--- src/rtl/mod5_sched_pkg.sv ---
// Shared types and constants for the mod-5 operand scheduler.
// Combinational helpers only; no latency, no backpressure.
// Holds FSM encoding, word width, modulus and modular add.
package mod5_sched_pkg;

    localparam int WORD_W = 16;
    localparam int MOD    = 5;

    typedef enum logic [1:0] {
        IDLE  = 2'd0,
        BUSY  = 2'd1,
        DRAIN = 2'd2,
        DONE  = 2'd3
    } state_t;

    // Both operands are already reduced (0..4), so one conditional subtract suffices.
    function automatic logic [2:0] add_mod5(input logic [2:0] a, input logic [2:0] b);
        logic [3:0] s;
        s = {1'b0, a} + {1'b0, b};
        if (s >= 4'(MOD)) begin
            s = s - 4'(MOD);
        end
        return s[2:0];
    endfunction

endpackage

--- src/rtl/mod5_res16.sv ---
// Exact residue mod 5 of a 16-bit word.
// Purely combinational, zero latency.
// No handshake; output follows input.
module mod5_res16
    import mod5_sched_pkg::*;
(
    input  logic [WORD_W-1:0] word,
    output logic [2:0]        res
);

    logic [5:0] nib_sum;
    logic [4:0] fold;

    // 16 mod 5 = 1, so every nibble carries weight 1 in the residue.
    always_comb begin
        nib_sum = {2'b00, word[3:0]}  + {2'b00, word[7:4]} +
                  {2'b00, word[11:8]} + {2'b00, word[15:12]};
        fold    = {3'b000, nib_sum[5:4]} + {1'b0, nib_sum[3:0]};
        if (fold >= 5'd15) begin
            res = 3'(fold - 5'd15);
        end else if (fold >= 5'd10) begin
            res = 3'(fold - 5'd10);
        end else if (fold >= 5'd5) begin
            res = 3'(fold - 5'd5);
        end else begin
            res = fold[2:0];
        end
    end

endmodule

--- src/rtl/mod5_sched.sv ---
// Two-requester round-robin scheduler computing (multi-word operand) mod 5.
// Latency: result valid 2 cycles after the last-word acceptance edge.
// Backpressure: result held in DONE until out_ready; no words accepted meanwhile.
module mod5_sched
    import mod5_sched_pkg::*;
#(
    parameter int MAX_WORDS = 8
) (
    input  logic              clk,
    input  logic              rst,
    input  logic [1:0]        in_valid,
    input  logic [WORD_W-1:0] in_word0,
    input  logic [WORD_W-1:0] in_word1,
    input  logic [1:0]        in_last,
    output logic [1:0]        in_ready,
    output logic              out_valid,
    output logic [2:0]        out_rem,
    output logic              out_id,
    output logic              out_err,
    input  logic              out_ready
);

    state_t            state;
    state_t            state_nxt;
    logic              rr_q;
    logic              gnt_q;
    logic              pick;
    logic              cur;
    logic              cur_last;
    logic [WORD_W-1:0] cur_dat;
    logic              accept;
    logic              at_max;
    logic              end_word;
    logic [7:0]        cnt;
    logic [7:0]        cnt_base;
    logic              err_q;
    logic              s1_vld;
    logic [WORD_W-1:0] s1_dat;
    logic [2:0]        s1_res;
    logic [2:0]        acc;
    logic [2:0]        acc_nxt;

    mod5_res16 u_res (
        .word (s1_dat),
        .res  (s1_res)
    );

    always_comb begin
        pick     = (in_valid == 2'b11) ? rr_q : in_valid[1];
        cur      = (state == IDLE) ? pick : gnt_q;
        cur_dat  = cur ? in_word1 : in_word0;
        cur_last = in_last[cur];
        cnt_base = (state == IDLE) ? 8'd0 : cnt;
        at_max   = (cnt_base == 8'(MAX_WORDS - 1));
        accept   = |(in_ready & in_valid);
        end_word = accept && (cur_last || at_max);
        acc_nxt  = s1_vld ? add_mod5(acc, s1_res) : acc;
    end

    always_ff @(posedge clk or posedge rst) begin
        if (rst) begin
            state <= IDLE;
        end else begin
            state <= state_nxt;
        end
    end

    always_comb begin
        state_nxt = state;
        case (state)
            IDLE:    if (accept) state_nxt = end_word ? DRAIN : BUSY;
            BUSY:    if (end_word) state_nxt = DRAIN;
            DRAIN:   state_nxt = DONE;
            DONE:    if (out_ready) state_nxt = IDLE;
            default: state_nxt = IDLE;
        endcase
    end

    // rst gates in_ready so nothing is offered while reset is held.
    always_comb begin
        in_ready  = 2'b00;
        out_valid = 1'b0;
        case (state)
            IDLE:    if (!rst && (|in_valid)) in_ready[pick] = 1'b1;
            BUSY:    in_ready[gnt_q] = 1'b1;
            DONE:    out_valid = 1'b1;
            default: ;
        endcase
    end

    always_ff @(posedge clk or posedge rst) begin
        if (rst) begin
            rr_q    <= 1'b0;
            gnt_q   <= 1'b0;
            cnt     <= 8'd0;
            err_q   <= 1'b0;
            s1_vld  <= 1'b0;
            s1_dat  <= '0;
            acc     <= 3'd0;
            out_rem <= 3'd0;
            out_id  <= 1'b0;
            out_err <= 1'b0;
        end else begin
            s1_vld <= accept;
            if (accept) begin
                s1_dat <= cur_dat;
                cnt    <= cnt_base + 8'd1;
                err_q  <= at_max && !cur_last;
            end
            if (accept && state == IDLE) begin
                gnt_q <= cur;
                acc   <= 3'd0;
            end else begin
                acc   <= acc_nxt;
            end
            if (state == DRAIN) begin
                out_rem <= acc_nxt;
                out_id  <= gnt_q;
                out_err <= err_q;
            end
            if (state == DONE && out_ready) begin
                rr_q <= ~out_id;
            end
        end
    end

endmodule

--- config.mk ---
export PLATFORM = asap7
export DESIGN_NAME = mod5_sched
export DESIGN_NICKNAME = d
export VERILOG_FILES = /design/src/rtl/mod5_sched_pkg.sv /design/src/rtl/mod5_res16.sv /design/src/rtl/mod5_sched.sv
export SDC_FILE = /design/constraint.sdc
export NUM_CORES = 1
export LEC_CHECK = 0
export BUFFER_PORTS_ARGS = -buffer_cell BUFx2_ASAP7_75t_R
export CAP_MARGIN = 25
export CORE_AREA = 2.5 2.5 11.2 11.4
export CORNER = WC
export CTS_CLUSTER_SIZE = 30
export DETAILED_ROUTE_END_ITERATION = 8
export DIE_AREA = 0 0 13.7 13.9
export PLACE_DENSITY = 0.78
export SLEW_MARGIN = 20
export SYNTH_ARGS = -nofsm -noshare
export SYNTH_HDL_FRONTEND = slang
export SYNTH_SLANG_ARGS = --single-unit
--- constraint.sdc ---
# times in ps, capacitances in fF
create_clock -name clk -period 1771 [get_ports clk]
set_input_delay 177.1 -clock clk [delete_from_list [all_inputs] [get_ports clk]]
set_output_delay 177.1 -clock clk [all_outputs]
set_load 5 [all_outputs]
==> summary.md, run 1 <==
| Metric | Value |
|---|---|
| Slew headroom | `0.289` |
| Dominant combinational cell family by area after synthesis | `compound AO/OA/AOI/OAI gates` |
| Fraction of layout instances using a drive strength above 1 | `0.346` |
| Clock period minus worst slack | `1636 ps` |
| Max-cap violations | `0` |
| First drt pass iteration count | `4` |
| Diodes inserted | `0` |
| Class of the most critical hold timing path | `flop to flop` |
| Horizontal die dimension | `13.7 um` |
| Unrepaired setup endpoints after global routing | `no` |
| Number of buffers inserted during clock tree synthesis | `5` |
| Setup TNS | `0 ps` |
| Post-synthesis async set-or-reset flop share | `1.00` |
| Leading cell type in the layout, fill and taps excluded | `BUFx2` |
| WS Path Type | `flop to flop` |
| Starting density of the core | `0.569` |
| Final-report setup violation count | `0` |
| Count of fill cells added during filler insertion | `about 410` |
| Number of synthesis warnings | `1` |
| Standard-cell rows | `32` |
| Count of H-tree levels built during CTS | `2` |
| Die Ht | `13.9 um` |
| Setup clock skew after layout | `10.3 ps` |
| Count of routing violations after the opening detailed-route iteration | `86` |
| Detail-routed net length per standard cell | `between 1.5 and 2 um` |
| Total count of max-transition violations in the final report | `0` |
| Status | `completed` |
| Post-CTS Hold Fix Bufs | `0` |
| ANT nets after route | `0` |
| Buffer type at the clock tree root | `BUFx2` |
| IO Port Bufs | `46` |
| Post-synth top area share | `0.339` |
| Cell taking the most area after synthesis | `DFFASRHQNx1` |
| Io pins | `47` |
| Via count of the routed design | `2996` |
| Element type at the critical path start | `flop` |
| Number of DRC violations after detailed routing | `0` |
| Sequential element share of the synthesized area | `0.339` |
| Arrival @ worst endpoint | `1695 ps` |
| Pin slew with the least headroom to its limit | `228 ps` |
| Clock insertion delay at the later pin of the skew report | `about 83 ps` |
| Number of instances resized during post-cts repair | `0` |
| Via density per instance | `6.51` |
| Total standard cell area after synthesis | `between 40 and 50 um2` |
| Type of destination of the critical path | `flop` |
| Synthesized instance count | `318` |
| Die ar. | `190 um2` |
| Worst hold path depth | `1` |
| Fraction of synthesized cell area in xor and xnor cells | `0.0576` |
| Avg Cell Area, Syn | `0.134 um2` |
| Peak fanout along the critical path | `8` |
| Required time at the worst-slack endpoint | `1830 ps` |
| Fin crit share | `0.924` |
| Sum of overflow across all layers after global routing | `0` |
| RePlAce Congestion | `roughly 0.55` |
| Setup Buffers After CTS | `0` |
| HPWL after detailed placement | `650 um` |
| Final count of hold timing violations | `0` |
| Area share of and/or/nand/nor cells after synthesis | `0.180` |
| First-pass GRT wire length | `1.32 mm` |
| Compound-Gate Fraction of Synth Area | `0.256` |
| Synth Flop Type | `DFFASRHQNx1` |
| Fmax | `611 MHz` |
| Wire length reported by the detailed router | `795 um` |
| Maximum number of pins on one net before global-route repair | `40` |
| Final net count | `445` |
| Number of distinct library cells after synthesis | `41` |
| TritonCTS clock tree | `built` |
| Floorplan core area | `about 75 um2` |
| Synthesis-stage register bit count | `38` |
| Clock sink count | `38` |
| Flop2flop setup slack | `135 ps` |
| Clock transition at the registers of the reported paths | `63 ps` |
| Worst r2r path cells | `24` |
| Post-synthesis share of cell area spent on full adders, half adders and majority gates | `0.0683` |
| Area Overhead vs Synth | `14.6%` |
| Commonest cells after routing, fill and taps aside | `BUFx2 (57), INVx1 (54), DFFASRHQNx1 (38), TIEHIx1 (38), NAND2x1 (31)` |
| Clock buffer depth | `2` |
| Total routing usage reported by global routing | `0.0512` |
| Synth area leaders | `DFFASRHQNx1 (34%), OA211x2 (6.6%), NAND2x1 (6.4%)` |
| Via count of the first global-routing pass | `2803` |
through the flow:
step,setup WS (ps),instances,utilization,hold WS [ps],area [um2]
after floorplan,159,355,-,79.1,44.1
after global placement,119,450,0.642,83.8,47.9
after detailed placement,74.5,450,0.642,83.6,47.9
after CTS,64.1,458,0.650,81.6,48.6
after global routing,62.2,460,0.653,83.9,48.7
final,135,460,0.653,81.6,48.7
cell families after synthesis:
logic type	after synthesis
AOI/OAI and AO/OA	89
and+or+nand+nor	84
buffers and inverters	75
DFF	38
adders and majority gates	16
xor gates and xnor gates	15
other	1
path summary, 6_finish.rpt:
check | from | endpoint
worst max-delay path | s1_dat[4] | out_rem[2]
worst max register to register | s1_dat[4] | out_rem[2]
worst min register to register | s1_dat[9] | s1_dat[9]
worst min-delay path | s1_dat[9] | s1_dat[9]
min in group asynchronous | rst | cnt[0]
max in group asynchronous | rst | acc[1]
routing by layer:
metal	part of all wire	vias up	global-route usage	wire, um
M1	-	1152	-	-
M2	0.34	1652	0.0996	273
M6	0	0	0	0
M5	0.065	0	0.0252	52
M7	0	-	0	0
M3	0.50	154	0.103	399
M4	0.088	38	0.0216	70
synth_stat cells (6+ instances only):
master        n
INVx1        55
DFFASRHQNx1  38
NAND2x1      31
OA211x2      24
AOI21x1      20
AO21x1       13
OR3x1        12
BUFx2        11
FAx1         11
OA21x2       10
AND2x2        9
XNOR2x2       9
AND3x1        8
NOR2x1        7
OR2x2         6
area by class of cell:
| class | count | area (um2) | share of cell area |
|---|---|---|---|
| Tap cell | 64 | 1.87 | 0.0383 |
| Inverter | 56 | 2.49 | 0.0512 |
| Clock buffer | 5 | 0.365 | 0.00748 |
| Multi-Input combinational cell | 204 | 23.9 | 0.490 |
| Clock inverter | 3 | 0.248 | 0.00509 |
| Sequential cell | 38 | 14.4 | 0.296 |
| Timing Repair Buffer | 52 | 3.79 | 0.0778 |
| Tie cell | 38 | 1.66 | 0.0341 |
state kept, by name, indices dropped and copies added, names as in the netlist:
signal and flops:
cnt 8, out_rem 3, acc 3, state 2, s1_dat 16, out_id 1
err_q 1, out_err 1, rr_q 1, s1_vld 1, gnt_q 1
critical path, stage by stage (launching register included):
cell and delay, ps:
DFFASRHQNx1 122, OR2x2 52, MAJx2 45, MAJx2 42, INVx1 19, FAx1 71
INVx1 27, FAx1 140, FAx1 81, XNOR2x1 57, XNOR2x2 63, NAND2x1 24
FAx1 134, INVx1 37, AND2x2 43, AO22x1 68, OR3x1 86, AO21x1 55
FAx1 48, FAx1 182, INVx1 49, OR3x1 37, AO21x1 28, AND5x1 63
OA22x2 36
Power of run 1 is not shown: default switching activity piles up to over one toggle a cycle in this logic, so the estimate is an artifact.
==> run 2: changes to the inputs <==
--- a/config.mk
+++ b/config.mk
@@ -6,13 +6,12 @@
 export NUM_CORES = 1
 export LEC_CHECK = 0
 export BUFFER_PORTS_ARGS = -buffer_cell BUFx2_ASAP7_75t_R
-export CAP_MARGIN = 25
 export CORE_AREA = 2.5 2.5 11.2 11.4
 export CORNER = WC
 export CTS_CLUSTER_SIZE = 30
 export DETAILED_ROUTE_END_ITERATION = 8
 export DIE_AREA = 0 0 13.7 13.9
-export PLACE_DENSITY = 0.78
+export PLACE_DENSITY = 0.77
 export SLEW_MARGIN = 20
 export SYNTH_ARGS = -nofsm -noshare
 export SYNTH_HDL_FRONTEND = slang
==> constraint.sdc (replaced) <==
# times in ps, capacitances in fF
create_clock -name clk -period 1895 [get_ports clk]
set_input_delay 189.5 -clock clk [delete_from_list [all_inputs] [get_ports clk]]
set_output_delay 189.5 -clock clk [all_outputs]
set_load 5 [all_outputs]
==> run 2 against run 1 <==
  * Register-to-register slack improved by 40 ps
  * Clock skew decreased by 0.70 ps
  * Die area unchanged
  * Wire length decreased by 2.4%
  * Sequential share of layout area decreased by 0.19 points
  * Setup slack improved by 40 ps
  * Critical path depth increased by 3
  * Maximum frequency decreased by 4.9%
  * Core utilization increased by 0.43 points
==> summary.md, run 2 (same netlist as run 1, synthesis figures left out) <==
| Metric | Value |
|---|---|
| Status | `completed` |
| RePlAce Congestion | `0.529 (-4.1%)` |
| Maximum number of pins on one net before global-route repair | `40 (unchanged)` |
| Slowest stage delay, CP | `184 ps (+2 ps)` |
| Final count of hold timing violations | `0 (unchanged)` |
| Via count of the routed design | `3001 (+0.17%)` |
| Setup TNS | `0 ps (unchanged)` |
| Floorplan core area | `74.6 um2 (unchanged)` |
| IO Port Bufs | `46 (unchanged)` |
| Number of buffers inserted during clock tree synthesis | `5 (unchanged)` |
| Cell occurring most often along the worst timing path | `FAx1` |
| Type of destination of the critical path | `flop` |
| Number of DRC violations after detailed routing | `0 (unchanged)` |
| Wire length reported by the detailed router | `776 um (-2.4%)` |
| Fmax | `581 MHz (-4.9%)` |
| ANT nets after route | `0 (unchanged)` |
| HPWL after detailed placement | `630 um (-3.1%)` |
| Registers with the highest flip-flop counts | `s1_dat: 16 flops, cnt: 8 flops` |
| Commonest cells after routing, fill and taps aside | `BUFx2 (59), INVx1 (54), DFFASRHQNx1 (38), TIEHIx1 (38), NAND2x1 (31)` |
| Detail-routed net length per standard cell | `1.67 um (-3.2%)` |
| Sum of overflow across all layers after global routing | `0 (unchanged)` |
| Core utilization of the finished layout | `0.657 (+0.00430)` |
| Clock transition at the registers of the reported paths | `62 ps (-2 ps)` |
| Count of H-tree levels built during CTS | `2 (unchanged)` |
| Pin slew with the least headroom to its limit | `244 ps (+16.3 ps)` |
| Minimum setup slack in the final design | `175 ps (+39.7 ps)` |
| Post-CTS Hold Fix Bufs | `0 (unchanged)` |
| Max-cap violations | `0 (unchanged)` |
| Final-report setup violation count | `0 (unchanged)` |
| Class of the most critical hold timing path | `flop to flop` |
| First-pass GRT wire length | `1.27 mm (-3.5%)` |
| Buffer type at the clock tree root | `BUFx2` |
| Clock sink count | `38 (unchanged)` |
| Total count of max-transition violations in the final report | `0 (unchanged)` |
| Via count of the first global-routing pass | `2664 (-5.0%)` |
| WS Path Type | `flop to flop` |
| Count of fill cells added during filler insertion | `403 (-1.9%)` |
| Max reg flops | `16 (unchanged)` |
| Via density per instance | `6.47 (-0.70%)` |
| Setup clock skew after layout | `9.58 ps (-0.696 ps)` |
| Slowest stage cell on the critical path | `FAx1` |
| Starting density of the core | `0.569 (unchanged)` |
| TritonCTS clock tree | `built` |
| Fin crit share | `0.908 (-0.0159)` |
| Setup slack at placement | `151 ps (+76.9 ps)` |
| Peak fanout along the critical path | `8 (unchanged)` |
| Largest reg by FF count | `s1_dat` |
| Total routing usage reported by global routing | `0.0491 (-0.00201)` |
| Unrepaired setup endpoints after global routing | `no` |
| Area Overhead vs Synth | `15.4%` |
| Clock period minus worst slack | `1720 ps (+84.3 ps)` |
| Number of instances resized during post-cts repair | `0 (unchanged)` |
| Die ar. | `190 um2 (unchanged)` |
| Area occupied by registers | `14.4 um2 (unchanged)` |
| Clock insertion delay at the later pin of the skew report | `83 ps (about the same)` |
| Flop2flop setup slack | `175 ps (+40 ps)` |
| Horizontal die dimension | `13.7 um (unchanged)` |
| Arrival @ worst endpoint | `1778 ps (+84 ps)` |
| Io pins | `47 (unchanged)` |
| Element type at the critical path start | `flop` |
| Fraction of layout instances using a drive strength above 1 | `0.353 (+0.00654)` |
| Post-route worst hold slack | `81.1 ps (-0.557 ps)` |
| Clock buffer depth | `2 (unchanged)` |
| Die Ht | `13.9 um (unchanged)` |
| Final net count | `449 (+0.90%)` |
| Slew headroom | `0.238 (-0.0509)` |
| First drt pass iteration count | `4 (unchanged)` |
| Setup Buffers After CTS | `0 (unchanged)` |
| Standard-cell rows | `32 (unchanged)` |
| Diodes inserted | `0 (unchanged)` |
| Multi-input gate area in the final layout | `23.9 um2 (unchanged)` |
| Leading cell type in the layout, fill and taps excluded | `BUFx2` |
| Count of routing violations after the opening detailed-route iteration | `94 (+9.3%)` |
| Required time at the worst-slack endpoint | `1953 ps (+123 ps)` |
[run 2: cell count changes in the layout (fill, tap and decap cells not counted)]
cell,change
BUFx2,+2
BUFx3,+2
[run 2: layout make-up]
class | instances | share of cell area
multi-input cells | 204 | 0.487
repair buffers | 56 | 0.0839
clock buffers | 5 | 0.00743
inverters | 56 | 0.0508
clock inverters | 3 | 0.00506
well taps | 64 | 0.0381
tie cells | 38 | 0.0339
flip-flops and latches | 38 | 0.294
[run 2: routing by layer]
layer	global-route usage	vias up	routed length [um]
M1	-	1157	-
M2	0.103	1632	275
M3	0.0923	179	366
M4	0.0260	33	92
M5	0.0195	0	41
M6	0	0	0
M7	0	-	0
[run 2: stage by stage]
step / cell area, um2 / instances
2_1_floorplan: 44.1 / 355
3_3_place_gp: 47.7 / 447
3_5_place_dp: 48.0 / 450
4_1_cts: 48.6 / 458
5_1_grt: 49.0 / 464
6_report: 49.0 / 464
[run 2: path summary, 6_finish.rpt]
path,depth (start not counted),endpoint,from
min in group asynchronous,2,cnt[6],rst
max,27,out_rem[2],s1_dat[4]
max reg2reg,27,out_rem[2],s1_dat[4]
max in group asynchronous,2,s1_dat[1],rst
min reg2reg,1,out_rem[1],out_rem[1]
min,1,out_rem[1],out_rem[1]
[run 2: critical path, delay by kind of cell, from the launching register on]
kind | cells | cell delay (ps)
adders and majority gates | 8 | 742
AOI/OAI and AO/OA | 4 | 193
xor gates and xnor gates | 2 | 120
buffers and inverters | 7 | 227
DFF | 1 | 119
and+or+nand+nor | 6 | 291
Power of run 2 is left out for the same reason.
==> run 3: changes to the inputs <==
--- a/config.mk
+++ b/config.mk
@@ -11,6 +11,7 @@
 export CTS_CLUSTER_SIZE = 30
 export DETAILED_ROUTE_END_ITERATION = 8
 export DIE_AREA = 0 0 13.7 13.9
+export MAX_ROUTING_LAYER = M5
 export PLACE_DENSITY = 0.77
 export SLEW_MARGIN = 20
 export SYNTH_ARGS = -nofsm -noshare
==> run 3 against run 2 <==
  * First-iteration DRC count is 28% lower
  * Clock skew is 0.91 ps higher
  * Via count is 0.37% higher
  * Worst hold slack worse by 0.27 ps
  * Register-to-register slack better by 13 ps
  * Sequential cell count stayed put
  * Global-route usage is 1.6 points higher
  * Setup slack better by 13 ps
  * Core utilization is 0.098 points higher
  * Sequential share of layout area hardly changed
  * Maximum frequency is 0.76% higher
  * Cell area is 0.15% higher
==> summary.md, run 3 (same netlist as run 1, synthesis figures left out) <==
| Metric | Value |
|---|---|
| Status | `completed` |
| Standard-cell rows | `32 (unchanged)` |
| Leading cell type in the layout, fill and taps excluded | `BUFx2` |
| Buffer type at the clock tree root | `BUFx2` |
| Min-delay src | `out_rem[1]` |
| R2R Path Start | `s1_dat[0]` |
| Clock transition at the registers of the reported paths | `63 ps (about the same)` |
| Area Overhead vs Synth | `15.5%` |
| Unrepaired setup endpoints after global routing | `no` |
| Worst r2r path cells | `26 (-3.7%)` |
| Clock period minus worst slack | `1707 ps (-12.9 ps)` |
| Fraction of layout instances using a drive strength above 1 | `0.354 (+0.00161)` |
| Setup TNS | `0 ps (unchanged)` |
| Fmax | `586 MHz (+0.76%)` |
| Core utilization of the finished layout | `0.658 (+0.000976)` |
| Class of the most critical hold timing path | `flop to flop` |
| Registers with the highest flip-flop counts | `s1_dat: 16 flops, cnt: 8 flops` |
| Number of instances resized during post-cts repair | `0 (unchanged)` |
| Worst hold path endpoint | `out_rem[1]` |
| Total length of routed M4 wires | `104 um (+13%)` |
| Count of H-tree levels built during CTS | `2 (unchanged)` |
| Worst path bufs/invs | `6 (-1)` |
| Die ar. | `190 um2 (unchanged)` |
| First drt pass iteration count | `4 (unchanged)` |
| Final count of hold timing violations | `0 (unchanged)` |
| Slowest stage cell on the critical path | `FAx1` |
| Slowest stage delay, CP | `184 ps (about the same)` |
| Post-CTS Hold Fix Bufs | `0 (unchanged)` |
| RePlAce Congestion | `0.593 (+12%)` |
| Via count of the routed design | `3012 (+0.37%)` |
| Required time at the worst-slack endpoint | `1954 ps (about the same)` |
| Clock insertion delay at the later pin of the skew report | `83 ps (about the same)` |
| Routed M2 length | `264 um (-4.0%)` |
| Floorplan core area | `74.6 um2 (unchanged)` |
| Number of buffers inserted during clock tree synthesis | `5 (unchanged)` |
| Final-report setup violation count | `0 (unchanged)` |
| Gate family responsible for the most delay along the worst path | `adder cells` |
| Pin slew with the least headroom to its limit | `226 ps (-18.4 ps)` |
| Worst hold path depth | `1 (unchanged)` |
| Number of DRC violations after detailed routing | `0 (unchanged)` |
| Arrival @ worst endpoint | `1766 ps (-12 ps)` |
| Die Ht | `13.9 um (unchanged)` |
| Final net count | `450 (+0.22%)` |
| Clock buffer depth | `2 (unchanged)` |
| HPWL after detailed placement | `642 um (+1.8%)` |
| Setup clock skew after layout | `10.5 ps (+0.908 ps)` |
| Max-cap violations | `0 (unchanged)` |
| Total count of max-transition violations in the final report | `0 (unchanged)` |
| Starting density of the core | `0.569 (unchanged)` |
| Element type at the critical path start | `flop` |
| Reg2Reg Capture Point | `out_rem[2]` |
| Via density per instance | `6.48 (+0.15%)` |
| Clock sink count | `38 (unchanged)` |
| ANT nets after route | `0 (unchanged)` |
| Horizontal die dimension | `13.7 um (unchanged)` |
| Via count of the first global-routing pass | `2777 (+4.2%)` |
| Count of routing violations after the opening detailed-route iteration | `68 (-28%)` |
| Io pins | `47 (unchanged)` |
| Setup Buffers After CTS | `0 (unchanged)` |
| WS Path Type | `flop to flop` |
| Peak fanout along the critical path | `8 (unchanged)` |
| Wire length reported by the detailed router | `785 um (+1.2%)` |
| First-pass GRT wire length | `1.29 mm (+1.7%)` |
| TritonCTS clock tree | `built` |
| Diodes inserted | `0 (unchanged)` |
| Commonest cells after routing, fill and taps aside | `BUFx2 (60), INVx1 (54), DFFASRHQNx1 (38), TIEHIx1 (38), NAND2x1 (31)` |
| Detail-routed net length per standard cell | `1.69 um (+0.94%)` |
| Largest reg by FF count | `s1_dat` |
| IO Port Bufs | `46 (unchanged)` |
| Flop2flop setup slack | `188 ps (+13 ps)` |
| Maximum number of pins on one net before global-route repair | `40 (unchanged)` |
| Total routing usage reported by global routing | `0.0652 (+0.0161)` |
| Fin crit share | `0.901 (-0.00683)` |
| Detailed-routed wire length on M3 | `369 um (+0.82%)` |
| Sum of overflow across all layers after global routing | `0 (unchanged)` |
| Max reg flops | `16 (unchanged)` |
| Type of destination of the critical path | `flop` |
| Slew headroom | `0.295 (+0.0575)` |
| Cell occurring most often along the worst timing path | `FAx1` |
run 3: worst reg2reg max path, stage by stage (launching register included):
cell	delay [ps]
DFFASRHQNx1	119
OR2x2	53
MAJx2	45
MAJx2	42
INVx1	19
FAx1	69
INVx1	27
FAx1	138
FAx1	81
XNOR2x1	57
XNOR2x2	62
NAND2x1	24
FAx1	145
BUFx2	57
BUFx2	35
INVx1	20
AND2x2	37
AO22x1	67
OR3x1	87
AO21x1	55
FAx1	49
FAx1	184
INVx1	47
OR3x1	37
AO21x1	28
AND5x1	63
OA22x2	36
run 3: how the worst max path moves through the flow:
stage,start,to,slack [ps],cells past startpoint
6_report,s1_dat[0],out_rem[2],188,26
5_1_grt,s1_dat[0],out_rem[2],125,26
4_1_cts,s1_dat[0],out_rem[2],144,24
3_5_place_dp,s1_dat[0],acc[2],155,24
3_3_place_gp,s1_dat[4],acc[2],208,24
2_1_floorplan,s1_dat[0],out_rem[2],283,27
run 3: through the flow:
stage	std cells	setup slack, ps	cell area (um2)	hold WS (ps)
final	465	188	49.1	80.8
after detailed placement	450	155	48.0	83.6
after floorplan	355	283	44.1	79.1
after global placement	447	208	47.7	83.1
after global routing	465	125	49.1	85.5
after CTS	458	144	48.6	81.5
run 3: layout make-up:
cell class                 instances  area [um2]
sequential                        38        14.4
fill                             408        25.5
tap                               64        1.87
tie                               38        1.66
clock buffer                       5       0.365
clock inverter                     3       0.248
inverter                          56        2.49
timing repair buffer              57        4.18
multi-input combinational        204        23.9
run 3: layer usage:
layer	global-route usage	vias to the layer above	part of all wire
M7	-	-	0
M6	-	0	0
M5	0.0221	0	0.059
M4	0.0291	31	0.13
M3	0.0948	183	0.47
M2	0.100	1639	0.34
M1	-	1159	-
Power of run 3 is left out for the same reason.
